--- src/rtl/led_scan_ctrl.sv ---
// ============================================================================
// Module   : led_scan_ctrl
// Purpose  : Step-timed sequencer driving the select lines of a 3-to-8 LED
//            decoder in up, down, ping-pong or single-sweep patterns.
// Revision : 1.0 - initial release
// ============================================================================
`default_nettype none

module led_scan_ctrl #(
    parameter int DIV_WIDTH = 24
) (
    input  logic                 clk,
    input  logic                 rst,
    input  logic                 en,
    input  logic [1:0]           mode,
    input  logic [DIV_WIDTH-1:0] div,
    output logic                 A0,
    output logic                 A1,
    output logic                 A2,
    output logic                 busy,
    output logic                 wrap
);

    localparam logic [1:0] C_MODE_UP    = 2'b00;
    localparam logic [1:0] C_MODE_DOWN  = 2'b01;
    localparam logic [1:0] C_MODE_PP    = 2'b10;
    localparam logic [2:0] C_IDX_MAX    = 3'd7;
    localparam logic [2:0] C_IDX_ONE    = 3'd1;
    localparam logic [DIV_WIDTH-1:0] C_CNT_ONE = DIV_WIDTH'(1);

    typedef enum logic [1:0] {
        S_IDLE = 2'd0,
        S_RUN  = 2'd1,
        S_DONE = 2'd2
    } state_t;

    state_t                 state_q;
    logic [2:0]             idx_q;
    logic [DIV_WIDTH-1:0]   cnt_q;
    logic                   dir_q;
    logic [1:0]             mode_q;
    logic [DIV_WIDTH-1:0]   div_q;
    logic                   busy_q;
    logic                   wrap_q;

    logic [2:0]             idx_d;
    logic                   dir_d;
    logic                   wrap_d;
    logic                   done_d;

    // Result of taking one step from the current position in the latched mode.
    always_comb begin
        idx_d  = idx_q + C_IDX_ONE;
        dir_d  = dir_q;
        wrap_d = 1'b0;
        done_d = 1'b0;
        case (mode_q)
            C_MODE_UP: begin
                idx_d  = idx_q + C_IDX_ONE;
                wrap_d = (idx_q == C_IDX_MAX);
            end
            C_MODE_DOWN: begin
                idx_d  = idx_q - C_IDX_ONE;
                wrap_d = (idx_q == 3'd0);
            end
            C_MODE_PP: begin
                if (!dir_q) begin
                    idx_d = idx_q + C_IDX_ONE;
                    if (idx_q == 3'd6) begin
                        dir_d = 1'b1;
                    end
                end else begin
                    idx_d = idx_q - C_IDX_ONE;
                    if (idx_q == 3'd1) begin
                        dir_d  = 1'b0;
                        wrap_d = 1'b1;
                    end
                end
            end
            default: begin
                // Single sweep parks on the last LED instead of wrapping.
                if (idx_q == C_IDX_MAX) begin
                    idx_d  = C_IDX_MAX;
                    wrap_d = 1'b1;
                    done_d = 1'b1;
                end else begin
                    idx_d = idx_q + C_IDX_ONE;
                end
            end
        endcase
    end

    always_ff @(posedge clk) begin
        if (rst) begin
            state_q <= S_IDLE;
            idx_q   <= 3'd0;
            cnt_q   <= '0;
            dir_q   <= 1'b0;
            mode_q  <= 2'b00;
            div_q   <= '0;
            busy_q  <= 1'b0;
            wrap_q  <= 1'b0;
        end else begin
            wrap_q <= 1'b0;
            case (state_q)
                S_IDLE: begin
                    cnt_q <= '0;
                    if (en) begin
                        state_q <= S_RUN;
                        busy_q  <= 1'b1;
                        mode_q  <= mode;
                        div_q   <= div;
                        if (mode == C_MODE_DOWN) begin
                            idx_q <= C_IDX_MAX;
                            dir_q <= 1'b1;
                        end else begin
                            idx_q <= 3'd0;
                            dir_q <= 1'b0;
                        end
                    end
                end
                S_RUN: begin
                    // Dropping en takes priority over a coincident step.
                    if (!en) begin
                        state_q <= S_IDLE;
                        busy_q  <= 1'b0;
                        cnt_q   <= '0;
                    end else if (cnt_q == div_q) begin
                        cnt_q  <= '0;
                        idx_q  <= idx_d;
                        dir_q  <= dir_d;
                        wrap_q <= wrap_d;
                        if (done_d) begin
                            state_q <= S_DONE;
                            busy_q  <= 1'b0;
                        end
                    end else begin
                        cnt_q <= cnt_q + C_CNT_ONE;
                    end
                end
                S_DONE: begin
                    busy_q <= 1'b0;
                    cnt_q  <= '0;
                    if (!en) begin
                        state_q <= S_IDLE;
                    end
                end
                default: begin
                    state_q <= S_IDLE;
                    busy_q  <= 1'b0;
                end
            endcase
        end
    end

    assign {A2, A1, A0} = idx_q;
    assign busy         = busy_q;
    assign wrap         = wrap_q;

endmodule

`default_nettype wire
--- config.mk ---
export PLATFORM = ihp-sg13g2
export DESIGN_NAME = led_scan_ctrl
export DESIGN_NICKNAME = d
export VERILOG_FILES = /design/src/rtl/led_scan_ctrl.sv
export SDC_FILE = /design/constraint.sdc
export NUM_CORES = 1
export LEC_CHECK = 0
export ABC_AREA = 1
export BUFFER_PORTS_ARGS = -buffer_cell sg13g2_buf_2
export CORE_UTILIZATION = 34
export DETAILED_ROUTE_END_ITERATION = 16
export GPL_TIMING_DRIVEN = 0
export PLACE_DENSITY = 0.57
export SLEW_MARGIN = 20
export SYNTH_ARGS = -nofsm -noshare
export SYNTH_HDL_FRONTEND = slang
export SYNTH_SLANG_ARGS = --single-unit
--- constraint.sdc ---
create_clock -name clk -period 3.05 [get_ports clk]
set_input_delay 0.1525 -clock clk [delete_from_list [all_inputs] [get_ports clk]]
set_output_delay 0.1525 -clock clk [all_outputs]
set_load 0.1 [all_outputs]
==> impl_metrics.env, run 1 <==
export IMPL_synth_distinct_cells=31
export IMPL_ys_seq_area_share_pct=48.9
export IMPL_root_buffer="buf_4"
export IMPL_critPathLaunchType="flip-flop"
export IMPL_ys_ff_latch=58
export IMPL_worst_r2r_startpoint="cnt_q[14]$_SDFFE_PP0P_"
export IMPL_finalWirelength_mm=10.8
export IMPL_cts_setup_buffers=0
export IMPL_grt_pass1_vias=2753
export IMPL_post_synth_instance_area_um2=5810
export IMPL_fin_crit_sh_pct=60.3
export IMPL_cts_hold_buffers_added=0
export IMPL_leakage_nw=623
export IMPL_cts_tree="built"
export IMPL_r2r_end="cnt_q[12]$_SDFFE_PP0P_"
export IMPL_final_nets=538
export IMPL_drc=0
export IMPL_gp_congestion=0.491
export IMPL_start_util_pct=34.8
export IMPL_drive_gt1_share_pct=15.0
export IMPL_io_buffers=33
export IMPL_wl_metal4_um=158
export IMPL_ios=34
export IMPL_htreeDepth=4
export IMPL_syn_to_final_growth_pct=21.5
export IMPL_path_clk_slew_ns=0.03
export IMPL_most_common_layout_cells="dfrbpq_1, tiehi, inv_1"
export IMPL_dieHeight_um=166
export IMPL_cts_sinks=58
export IMPL_ant_nets=0
export IMPL_end_kind="flip-flop"
export IMPL_overflow=0
export IMPL_avgSynthCellArea_um2=15.1
export IMPL_dr_pass1_iters=4
export IMPL_crit_path_end="cnt_q[12]$_SDFFE_PP0P_"
export IMPL_drv_fanout=1
export IMPL_core_area_um2=16700
export IMPL_grt_util_all_layers_pct=5.52
export IMPL_yosys_area_top_type="dfrbpq_1"
export IMPL_final_area_um2=7060
export IMPL_peakVddDrop_v=0.00244
export IMPL_antenna_found_initial=0
export IMPL_rows=34
export IMPL_finClkSkew_ns=0.00481
export IMPL_crit_required_ns=3.26
export IMPL_grt_pass1_wl_mm=17.1
export IMPL_synth_cells=386
export IMPL_cts_resized=0
export IMPL_tightest_slew_ns=0.274
export IMPL_timing_setup_tns_ns=0
export IMPL_clockBufferDepth=2
export IMPL_yosys_area_top_type_share_pct=48.9
export IMPL_hold_viol_final=0
export IMPL_dp_hpwl_mm=8.44
export IMPL_r2r_slack_ns=1.21
export IMPL_hp_class="input pin to flip-flop"
export IMPL_startpoint="cnt_q[14]$_SDFFE_PP0P_"
export IMPL_worstSkewPairLatency_ns=0.33
export IMPL_powerDensity_nw_per_um2=269
export IMPL_finalMaxSlewViolations=0
export IMPL_viasPerCell=5.25
export IMPL_critical_path_class="flip-flop to flip-flop"
export IMPL_vias=2693
export IMPL_setup_violations=0
export IMPL_min_period_ns=1.84
export IMPL_dieWidth_um=166
export IMPL_status="complete, but fails checks"
export IMPL_worstPathArrival_ns=2.05
export IMPL_diodes=0
export IMPL_grt_busiest_layer="Metal2"
export IMPL_wl_metal2_mm=5.81
export IMPL_rsz0062_at_grt="no"
export IMPL_tap_cells=0
export IMPL_fmax_mhz=543
export IMPL_synth_area_top_cells="dfrbpq_1, a21oi_1, nand2_1"
export IMPL_post_drt_wl_per_cell_um=21.0
export IMPL_route_metal3_wl_mm=4.82
export IMPL_dieArea_um2=27500
export IMPL_cp_max_fo=8
export IMPL_grtUsagemetal3_pct=8.74
export IMPL_metal4_usage_pct=0.164
export IMPL_reg2reg_depth=12
export IMPL_grt_max_degree=17
export IMPL_metal2_usage_pct=13.8
export IMPL_slew_headroom_pct=89.1
export IMPL_cts_buffers=17
export IMPL_drt_iter0_markers=79
export IMPL_violations="max-fanout violations"
export IMPL_maxCapViolCount=0
export IMPL_place_area_um2=6620
export IMPL_ys_warnings_count=1
## routing by layer
metal | up-vias | part of all wire (%)
Metal4 | 0 | 1.5
Metal5 | - | 0
Metal1 | 1501 | -
Metal3 | 26 | 45
Metal2 | 1166 | 54
## registers in the layout, summed over array words and instances, names as in the netlist
signal / flops
state_q: 2
idx_q: 3
busy: 1
div_q: 24
dir_q: 1
cnt_q: 24
wrap: 1
mode_q: 2
## worst max-delay path, stage by stage, from the launching register on
cell and delay (ns):
dfrbpq_1 0.25, xnor2_1 0.13, nand2_1 0.07, nor3_1 0.09
nand2_1 0.12, nor2b_2 0.11, a21oi_2 0.10, buf_1 0.17
o21ai_1 0.12, buf_4 0.16, buf_16 0.09, buf_1 0.23
nor3_2 0.07
## power breakdown
group,total (mW),switching (mW),internal [mW]
logic,0.169,0.107,0.0622
clock network,0.632,0.231,0.400
registers,1.10,0.0188,1.08
total,1.90,0.357,1.54
## cells in the mapped netlist, drive strengths merged
cell and number:
dfrbpq 58, inv 49, nor2 48, a21oi 46, nand2 46, o21ai 31, nor3 27, xnor2 20
buf 13, nand3 12, nand4 6, xor2 6, and2 5, nand2b 5, nor2b 3, a21o 2
a22oi 2, and3 2, a221oi 1, nand3b 1, nor4 1, or2 1, tiehi 1
## worst min-delay path by stage
stage / cells after the start / to / from
final: 2 / cnt_q[0]$_SDFFE_PP0P_ / rst
after global routing: 2 / cnt_q[0]$_SDFFE_PP0P_ / rst
after floorplan: 1 / cnt_q[0]$_SDFFE_PP0P_ / rst
after detailed placement: 2 / div_q[14]$_SDFFE_PP0P_ / div_q[14]$_SDFFE_PP0P_
after CTS: 2 / cnt_q[0]$_SDFFE_PP0P_ / rst
after global placement: 2 / div_q[14]$_SDFFE_PP0P_ / div_q[14]$_SDFFE_PP0P_
## area by class of cell
| cell class | count | area (um2) |
|---|---|---|
| fillers | 1080 | 9660 |
| flip-flops and latches | 58 | 2840 |
| multi-input cells | 265 | 2560 |
| tie cells | 58 | 421 |
| repair buffers | 47 | 410 |
| clock buffers | 17 | 392 |
| inverters | 49 | 267 |
| plain buffers | 13 | 140 |
| clock inverters | 6 | 32.7 |
## cell families after synthesis
family	after synthesis	share of synthesized area (%)
other cells	1	0.125
xor+xnor	26	6.49
simple gates	157	24.3
buf+inv	62	6.99
compound gates	82	13.3
flops	58	48.9
## per-stage QoR
stage / total power [mW] / utilization [%] / hold slack (ns) / instances / setup slack, ns
6_report: 1.90 / 42.2 / 0.00358 / 513 / 1.21
2_1_floorplan: 1.22 / - / 0.211 / 443 / 1.71
3_5_place_dp: 1.28 / 39.6 / 0.288 / 489 / 1.19
5_1_grt: 1.97 / 42.2 / 0.000910 / 513 / 1.06
4_1_cts: 1.91 / 42.1 / 0.00670 / 512 / 1.17
3_3_place_gp: 1.27 / 39.0 / 0.285 / 476 / 1.56
No activity file was read; power rests on OpenSTA's default activity.
==> run 2, diff against run 1 <==
==> constraint.sdc (replaced) <==
create_clock -name clk -period 1.8 [get_ports clk]
set_input_delay 0.09 -clock clk [delete_from_list [all_inputs] [get_ports clk]]
set_output_delay 0.09 -clock clk [all_outputs]
set_load 0.1 [all_outputs]
==> run 2 against run 1 <==
Net effect:
- the run still ends with max-fanout violations unresolved
- clock skew hardly changed
- sequential power is 69% higher
- via count is 4.2% higher
- die area stayed put
- highest routed layer unchanged
==> impl_metrics.env, run 2 (synthesis results as in run 1) <==
export IMPL_status="complete, but fails checks"
export IMPL_violations="max-fanout violations"
export IMPL_leakage_nw=606
export IMPL_rsz0062_at_grt="no"
export IMPL_p_clk_share_pct=32.9
export IMPL_powerDensity_nw_per_um2=433
export IMPL_dieHeight_um=166
export IMPL_vias=2807
export IMPL_cts_sinks=58
export IMPL_tap_cells=0
export IMPL_grt_util_all_layers_pct=5.64
export IMPL_cts_buffers=17
export IMPL_final_nets=565
export IMPL_worst_r2r_startpoint="cnt_q[13]$_SDFFE_PP0P_"
export IMPL_finClkSkew_ns=0.00453
export IMPL_route_metal3_wl_mm=4.84
export IMPL_startpoint="cnt_q[13]$_SDFFE_PP0P_"
export IMPL_power_switching_mw=0.610
export IMPL_crit_path_end="cnt_q[12]$_SDFFE_PP0P_"
export IMPL_peakVddDrop_v=0.00437
export IMPL_drt_iter0_markers=123
export IMPL_clockBufferDepth=2
export IMPL_power_mw=3.25
export IMPL_biggestRegsByFlops="cnt_q x24, div_q x24, idx_q x3"
export IMPL_slew_headroom_pct=88.9
export IMPL_wl_metal4_um=130
export IMPL_dp_hpwl_mm=8.44
export IMPL_cts_setup_buffers=0
export IMPL_end_kind="flip-flop"
export IMPL_overflow=0
export IMPL_worstPathArrival_ns=1.88
export IMPL_swShare_pct=18.8
export IMPL_min_period_ns=1.67
export IMPL_maxCapViolCount=0
export IMPL_crit_required_ns=2.01
export IMPL_start_util_pct=34.8
export IMPL_dr_pass1_iters=4
export IMPL_tightest_slew_ns=0.278
export IMPL_grt_pass1_wl_mm=17.6
export IMPL_htreeDepth=4
export IMPL_final_area_um2=7510
export IMPL_wl_metal2_mm=6.08
export IMPL_p_seq_share_pct=57.1
export IMPL_antenna_found_initial=0
export IMPL_path_clk_slew_ns=0.03
export IMPL_r2r_slack_ns=0.13
export IMPL_r2r_end="cnt_q[12]$_SDFFE_PP0P_"
export IMPL_cts_tree="built"
export IMPL_io_buffers=33
export IMPL_post_drt_wl_per_cell_um=20.5
export IMPL_setup_violations=0
export IMPL_ant_nets=0
export IMPL_power_internal_mw=2.64
export IMPL_grt_max_degree=17
export IMPL_syn_to_final_growth_pct=29.2
export IMPL_cp_max_fo=8
export IMPL_hp_class="flip-flop to flip-flop"
export IMPL_gp_congestion=0.491
export IMPL_reg2reg_depth=12
export IMPL_dieArea_um2=27500
export IMPL_most_common_layout_cells="dfrbpq_1, tiehi, inv_1"
export IMPL_rows=34
export IMPL_grt_pass1_vias=2844
export IMPL_finalMaxSlewViolations=0
export IMPL_fin_crit_sh_pct=92.6
export IMPL_hold_viol_final=0
export IMPL_diodes=0
export IMPL_root_buffer="buf_4"
export IMPL_drv_fanout=1
export IMPL_place_area_um2=6620
export IMPL_finalWirelength_mm=11.0
export IMPL_critical_path_class="flip-flop to flip-flop"
export IMPL_worstSkewPairLatency_ns=0.33
export IMPL_core_area_um2=16700
export IMPL_drc=0
export IMPL_dieWidth_um=166
export IMPL_critPathLaunchType="flip-flop"
export IMPL_viasPerCell=5.20
export IMPL_p_comb_share_pct=10.0
export IMPL_ios=34
export IMPL_fmax_mhz=600
export IMPL_drive_gt1_share_pct=14.6
-- run 2: cell count changes in the layout (fill, tap and decap cells not counted) --
| cell | previous run | this run |
|---|---|---|
| dlygate4sd3_1 | 1 | 28 |
| buf_2 | 33 | 34 |
| buf_1 | 24 | 22 |
| buf_4 | 2 | 3 |
-- run 2: layout make-up --
cell class	instances	area, um2
fillers	1045	9210
flip-flops and latches	58	2840
multi-input cells	265	2560
repair buffers	74	860
tie cells	58	421
clock buffers	17	392
inverters	49	267
plain buffers	13	140
clock inverters	6	32.7
-- run 2: worst min-delay path by stage --
stage | from | cells after the start | end
6_report | div_q[6]$_SDFFE_PP0P_ | 2 | div_q[6]$_SDFFE_PP0P_
2_1_floorplan | rst | 1 | cnt_q[0]$_SDFFE_PP0P_
5_1_grt | rst | 3 | cnt_q[0]$_SDFFE_PP0P_
3_3_place_gp | div_q[14]$_SDFFE_PP0P_ | 2 | div_q[14]$_SDFFE_PP0P_
4_1_cts | div_q[14]$_SDFFE_PP0P_ | 2 | div_q[14]$_SDFFE_PP0P_
3_5_place_dp | div_q[14]$_SDFFE_PP0P_ | 2 | div_q[14]$_SDFFE_PP0P_
-- run 2: worst max-delay path, stage by stage, from the launching register on --
cell and delay (ns):
dfrbpq_1 0.23, xnor2_1 0.11, nand3_1 0.11, nor3_2 0.10
nand2_1 0.12, nor2b_2 0.10, a21oi_2 0.10, buf_2 0.15
o21ai_1 0.11, buf_4 0.16, buf_16 0.09, buf_4 0.12
nor3_2 0.04
-- run 2: metal layers --
metal	up-vias	GRT usage (%)	share of wire, %
Metal3	26	8.74	44
Metal4	0	0.164	1.2
Metal5	-	0	0
Metal1	1553	-	-
Metal2	1228	14.3	55
-- run 2: power by group through the flow --
stage / sequential [mW] / clock [mW] / combinational (mW)
2_1_floorplan: 1.89 / 0 / 0.174
3_3_place_gp: 1.87 / 0 / 0.272
3_5_place_dp: 1.88 / 0 / 0.287
4_1_cts: 1.86 / 1.09 / 0.325
5_1_grt: 1.86 / 1.15 / 0.361
6_report: 1.86 / 1.07 / 0.324
-- run 2: repair_timing --
item,4_1_cts,5_1_grt
cloned,0,0
gates resized for setup,1,2
hold endpoints to repair,30,0
hold buffers,28,0
pin swaps,0,0
setup endpoints to repair,8,8
-- run 2: stage by stage --
stage | hold WS, ns | setup slack (ns) | cells | util [%] | setup TNS, ns
finish | 0.295 | 0.134 | 540 | 44.9 | 0
global route | 0.303 | 0.0190 | 540 | 44.9 | 0
CTS | 0.297 | 0.0228 | 540 | 44.9 | 0
detailed placement | 0.288 | -0.0648 | 489 | 39.6 | -0.477
global placement | 0.285 | 0.310 | 476 | 39.0 | 0
floorplan | 0.149 | 0.463 | 443 | - | 0
==> run 3, diff against run 2 <==
--- a/config.mk
+++ b/config.mk
@@ -7,10 +7,14 @@
 export LEC_CHECK = 0
 export ABC_AREA = 1
 export BUFFER_PORTS_ARGS = -buffer_cell sg13g2_buf_2
+export CELL_PAD_IN_SITES_DETAIL_PLACEMENT = 2
+export CELL_PAD_IN_SITES_GLOBAL_PLACEMENT = 2
+export CORE_MARGIN = 20
 export CORE_UTILIZATION = 34
+export CTS_BUF_LIST = sg13g2_buf_8
 export DETAILED_ROUTE_END_ITERATION = 16
 export GPL_TIMING_DRIVEN = 0
-export PLACE_DENSITY = 0.57
+export PLACE_DENSITY = 0.79
 export SLEW_MARGIN = 20
 export SYNTH_ARGS = -nofsm -noshare
 export SYNTH_HDL_FRONTEND = slang
==> run 3 against run 2 <==
Net effect:
- the run still ends with max-fanout violations unresolved
- clock power hardly changed
- core utilization decreased by 1.5 points
- clock skew is 0.00086 ns higher
- via count down 3.7%
- sequential power about the same
==> impl_metrics.env, run 3 (synthesis results as in run 1) <==
export IMPL_maxCapViolCount=0
export IMPL_tap_cells=0
export IMPL_final_area_um2=7080
export IMPL_finClkSkew_ns=0.00539
export IMPL_timing_setup_tns_ns=0
export IMPL_core_area_um2=16300
export IMPL_drive_gt1_share_pct=15.6
export IMPL_overflow=0
export IMPL_setup_ws_ns=0.139
export IMPL_metal4_usage_pct=0
export IMPL_crit_slowest_cell="dfrbpq_1"
export IMPL_dieWidth_um=171
export IMPL_fin_crit_sh_pct=92.3
export IMPL_peakVddDrop_v=0.00630
export IMPL_p_comb_share_pct=9.2
export IMPL_grtUsagemetal3_pct=9.86
export IMPL_start_util_pct=35.7
export IMPL_r2r_end="cnt_q[7]$_SDFFE_PP0P_"
export IMPL_reg2reg_depth=12
export IMPL_dr_pass1_iters=4
export IMPL_hold_viol_final=0
export IMPL_grt_max_degree=17
export IMPL_worst_r2r_startpoint="cnt_q[14]$_SDFFE_PP0P_"
export IMPL_min_delay_start="rst"
export IMPL_worstSkewPairLatency_ns=0.23
export IMPL_hp_class="input pin to flip-flop"
export IMPL_root_buffer="buf_8"
export IMPL_p_seq_share_pct=57.2
export IMPL_fin_util_pct=43.4
export IMPL_cp_num_buf_inv=4
export IMPL_grt_pass1_vias=2977
export IMPL_gp_congestion=0.496
export IMPL_setup_violations=0
export IMPL_grt_pass1_wl_mm=20.2
export IMPL_drv_fanout=1
export IMPL_antenna_found_initial=0
export IMPL_violations="max-fanout violations"
export IMPL_cts_buffers=17
export IMPL_slew_headroom_pct=87.4
export IMPL_holdPathStages=2
export IMPL_dieHeight_um=171
export IMPL_min_period_ns=1.66
export IMPL_worstPathArrival_ns=1.76
export IMPL_drc=0
export IMPL_p_clk_share_pct=33.6
export IMPL_fmax_mhz=602
export IMPL_final_nets=537
export IMPL_grt_util_all_layers_pct=6.35
export IMPL_cts_sinks=58
export IMPL_drt_iter0_markers=90
export IMPL_cts_tree="built"
export IMPL_power_internal_mw=2.63
export IMPL_critical_path_class="flip-flop to flip-flop"
export IMPL_r2r_slack_ns=0.14
export IMPL_critPathLaunchType="flip-flop"
export IMPL_metal2_usage_pct=16.3
export IMPL_clockBufferDepth=2
export IMPL_syn_to_final_growth_pct=21.7
export IMPL_rsz0062_at_grt="no"
export IMPL_finalMaxSlewViolations=0
export IMPL_finalWirelength_mm=12.8
export IMPL_cp_max_fo=8
export IMPL_most_common_layout_cells="dfrbpq_1, tiehi, inv_1"
export IMPL_end_kind="flip-flop"
export IMPL_io_buffers=33
export IMPL_critical_path_cell_chain="xnor2_1, nand2_1, nor3_1, nand2_2, nor2b_2, a21oi_2, buf_2, o21ai_1, buf_8, buf_16, buf_4, nor3_2"
export IMPL_powerDensity_nw_per_um2=459
export IMPL_swShare_pct=19.1
export IMPL_htreeDepth=4
export IMPL_vias=2703
export IMPL_preCtsSetupSlack_ns=-0.0785
export IMPL_post_drt_wl_per_cell_um=24.9
export IMPL_critPathMaxStageDelay_ns=0.25
export IMPL_whs_endpoint="cnt_q[0]$_SDFFE_PP0P_"
export IMPL_place_area_um2=6620
export IMPL_dieArea_um2=29200
export IMPL_diodes=0
export IMPL_crit_required_ns=1.90
export IMPL_power_switching_mw=0.621
export IMPL_tightest_slew_ns=0.317
export IMPL_path_delay_family="buffers and inverters"
export IMPL_biggestRegsByFlops="cnt_q x24, div_q x24, idx_q x3"
export IMPL_rows=33
export IMPL_ant_nets=0
export IMPL_viasPerCell=5.28
export IMPL_dp_hpwl_mm=10.2
export IMPL_status="complete, but fails checks"
export IMPL_grt_busiest_layer="Metal2"
export IMPL_path_clk_slew_ns=0.03
export IMPL_leakage_nw=585
export IMPL_ios=34
-- run 3: how the worst max path moves through the flow --
stage,startpoint,to,slack [ns],cells past startpoint
3_5_place_dp,cnt_q[12]$_SDFFE_PP0P_,cnt_q[7]$_SDFFE_PP0P_,-0.08,12
5_1_grt,cnt_q[10]$_SDFFE_PP0P_,cnt_q[7]$_SDFFE_PP0P_,0.01,11
3_3_place_gp,cnt_q[12]$_SDFFE_PP0P_,cnt_q[18]$_SDFFE_PP0P_,0.30,10
4_1_cts,cnt_q[12]$_SDFFE_PP0P_,cnt_q[7]$_SDFFE_PP0P_,0.04,12
6_report,cnt_q[14]$_SDFFE_PP0P_,cnt_q[7]$_SDFFE_PP0P_,0.14,12
2_1_floorplan,idx_q[1]$_SDFFE_PP0P_,busy$_SDFFE_PP0P_,0.46,11
-- run 3: layer usage --
metal	vias to the layer above	part of all wire, %	wire length (um)
Metal3	11	42	5360
Metal5	-	0	0
Metal4	0	0.27	34
Metal2	1198	58	7380
Metal1	1494	-	-
-- run 3: area by class of cell --
cell class	count	area, um2
fill	1136	9210
timing repair buffer	46	403
inverter	49	267
clock buffer	17	401
tie	58	421
sequential	58	2840
buffer	13	149
clock inverter	6	32.7
multi-input combinational	265	2560
-- run 3: stage by stage --
stage | power (mW) | hold WS (ns) | std cells
6_report | 3.25 | 0.0493 | 512
5_1_grt | 3.39 | 0.0557 | 512
4_1_cts | 3.28 | 0.0495 | 512
3_5_place_dp | 2.17 | 0.287 | 489
3_3_place_gp | 2.15 | 0.279 | 476
2_1_floorplan | 2.06 | 0.149 | 443
-- run 3: what timing repair did --
item | in CTS | in global routing
setup buffers | 0 | 0
gates resized for setup | 2 | 3
pin swaps | 0 | 1
endpoints found under the setup margin | 8 | 8
cloned | 0 | 0
hold buffers | 0 | 0
-- run 3: power groups by stage --
stage | Sequential [mW] | Clock [mW] | Combinational (mW)
floorplan | 1.89 | 0 | 0.174
global placement | 1.87 | 0 | 0.276
detailed placement | 1.88 | 0 | 0.296
CTS | 1.86 | 1.12 | 0.299
global route | 1.87 | 1.18 | 0.339
finish | 1.86 | 1.09 | 0.298
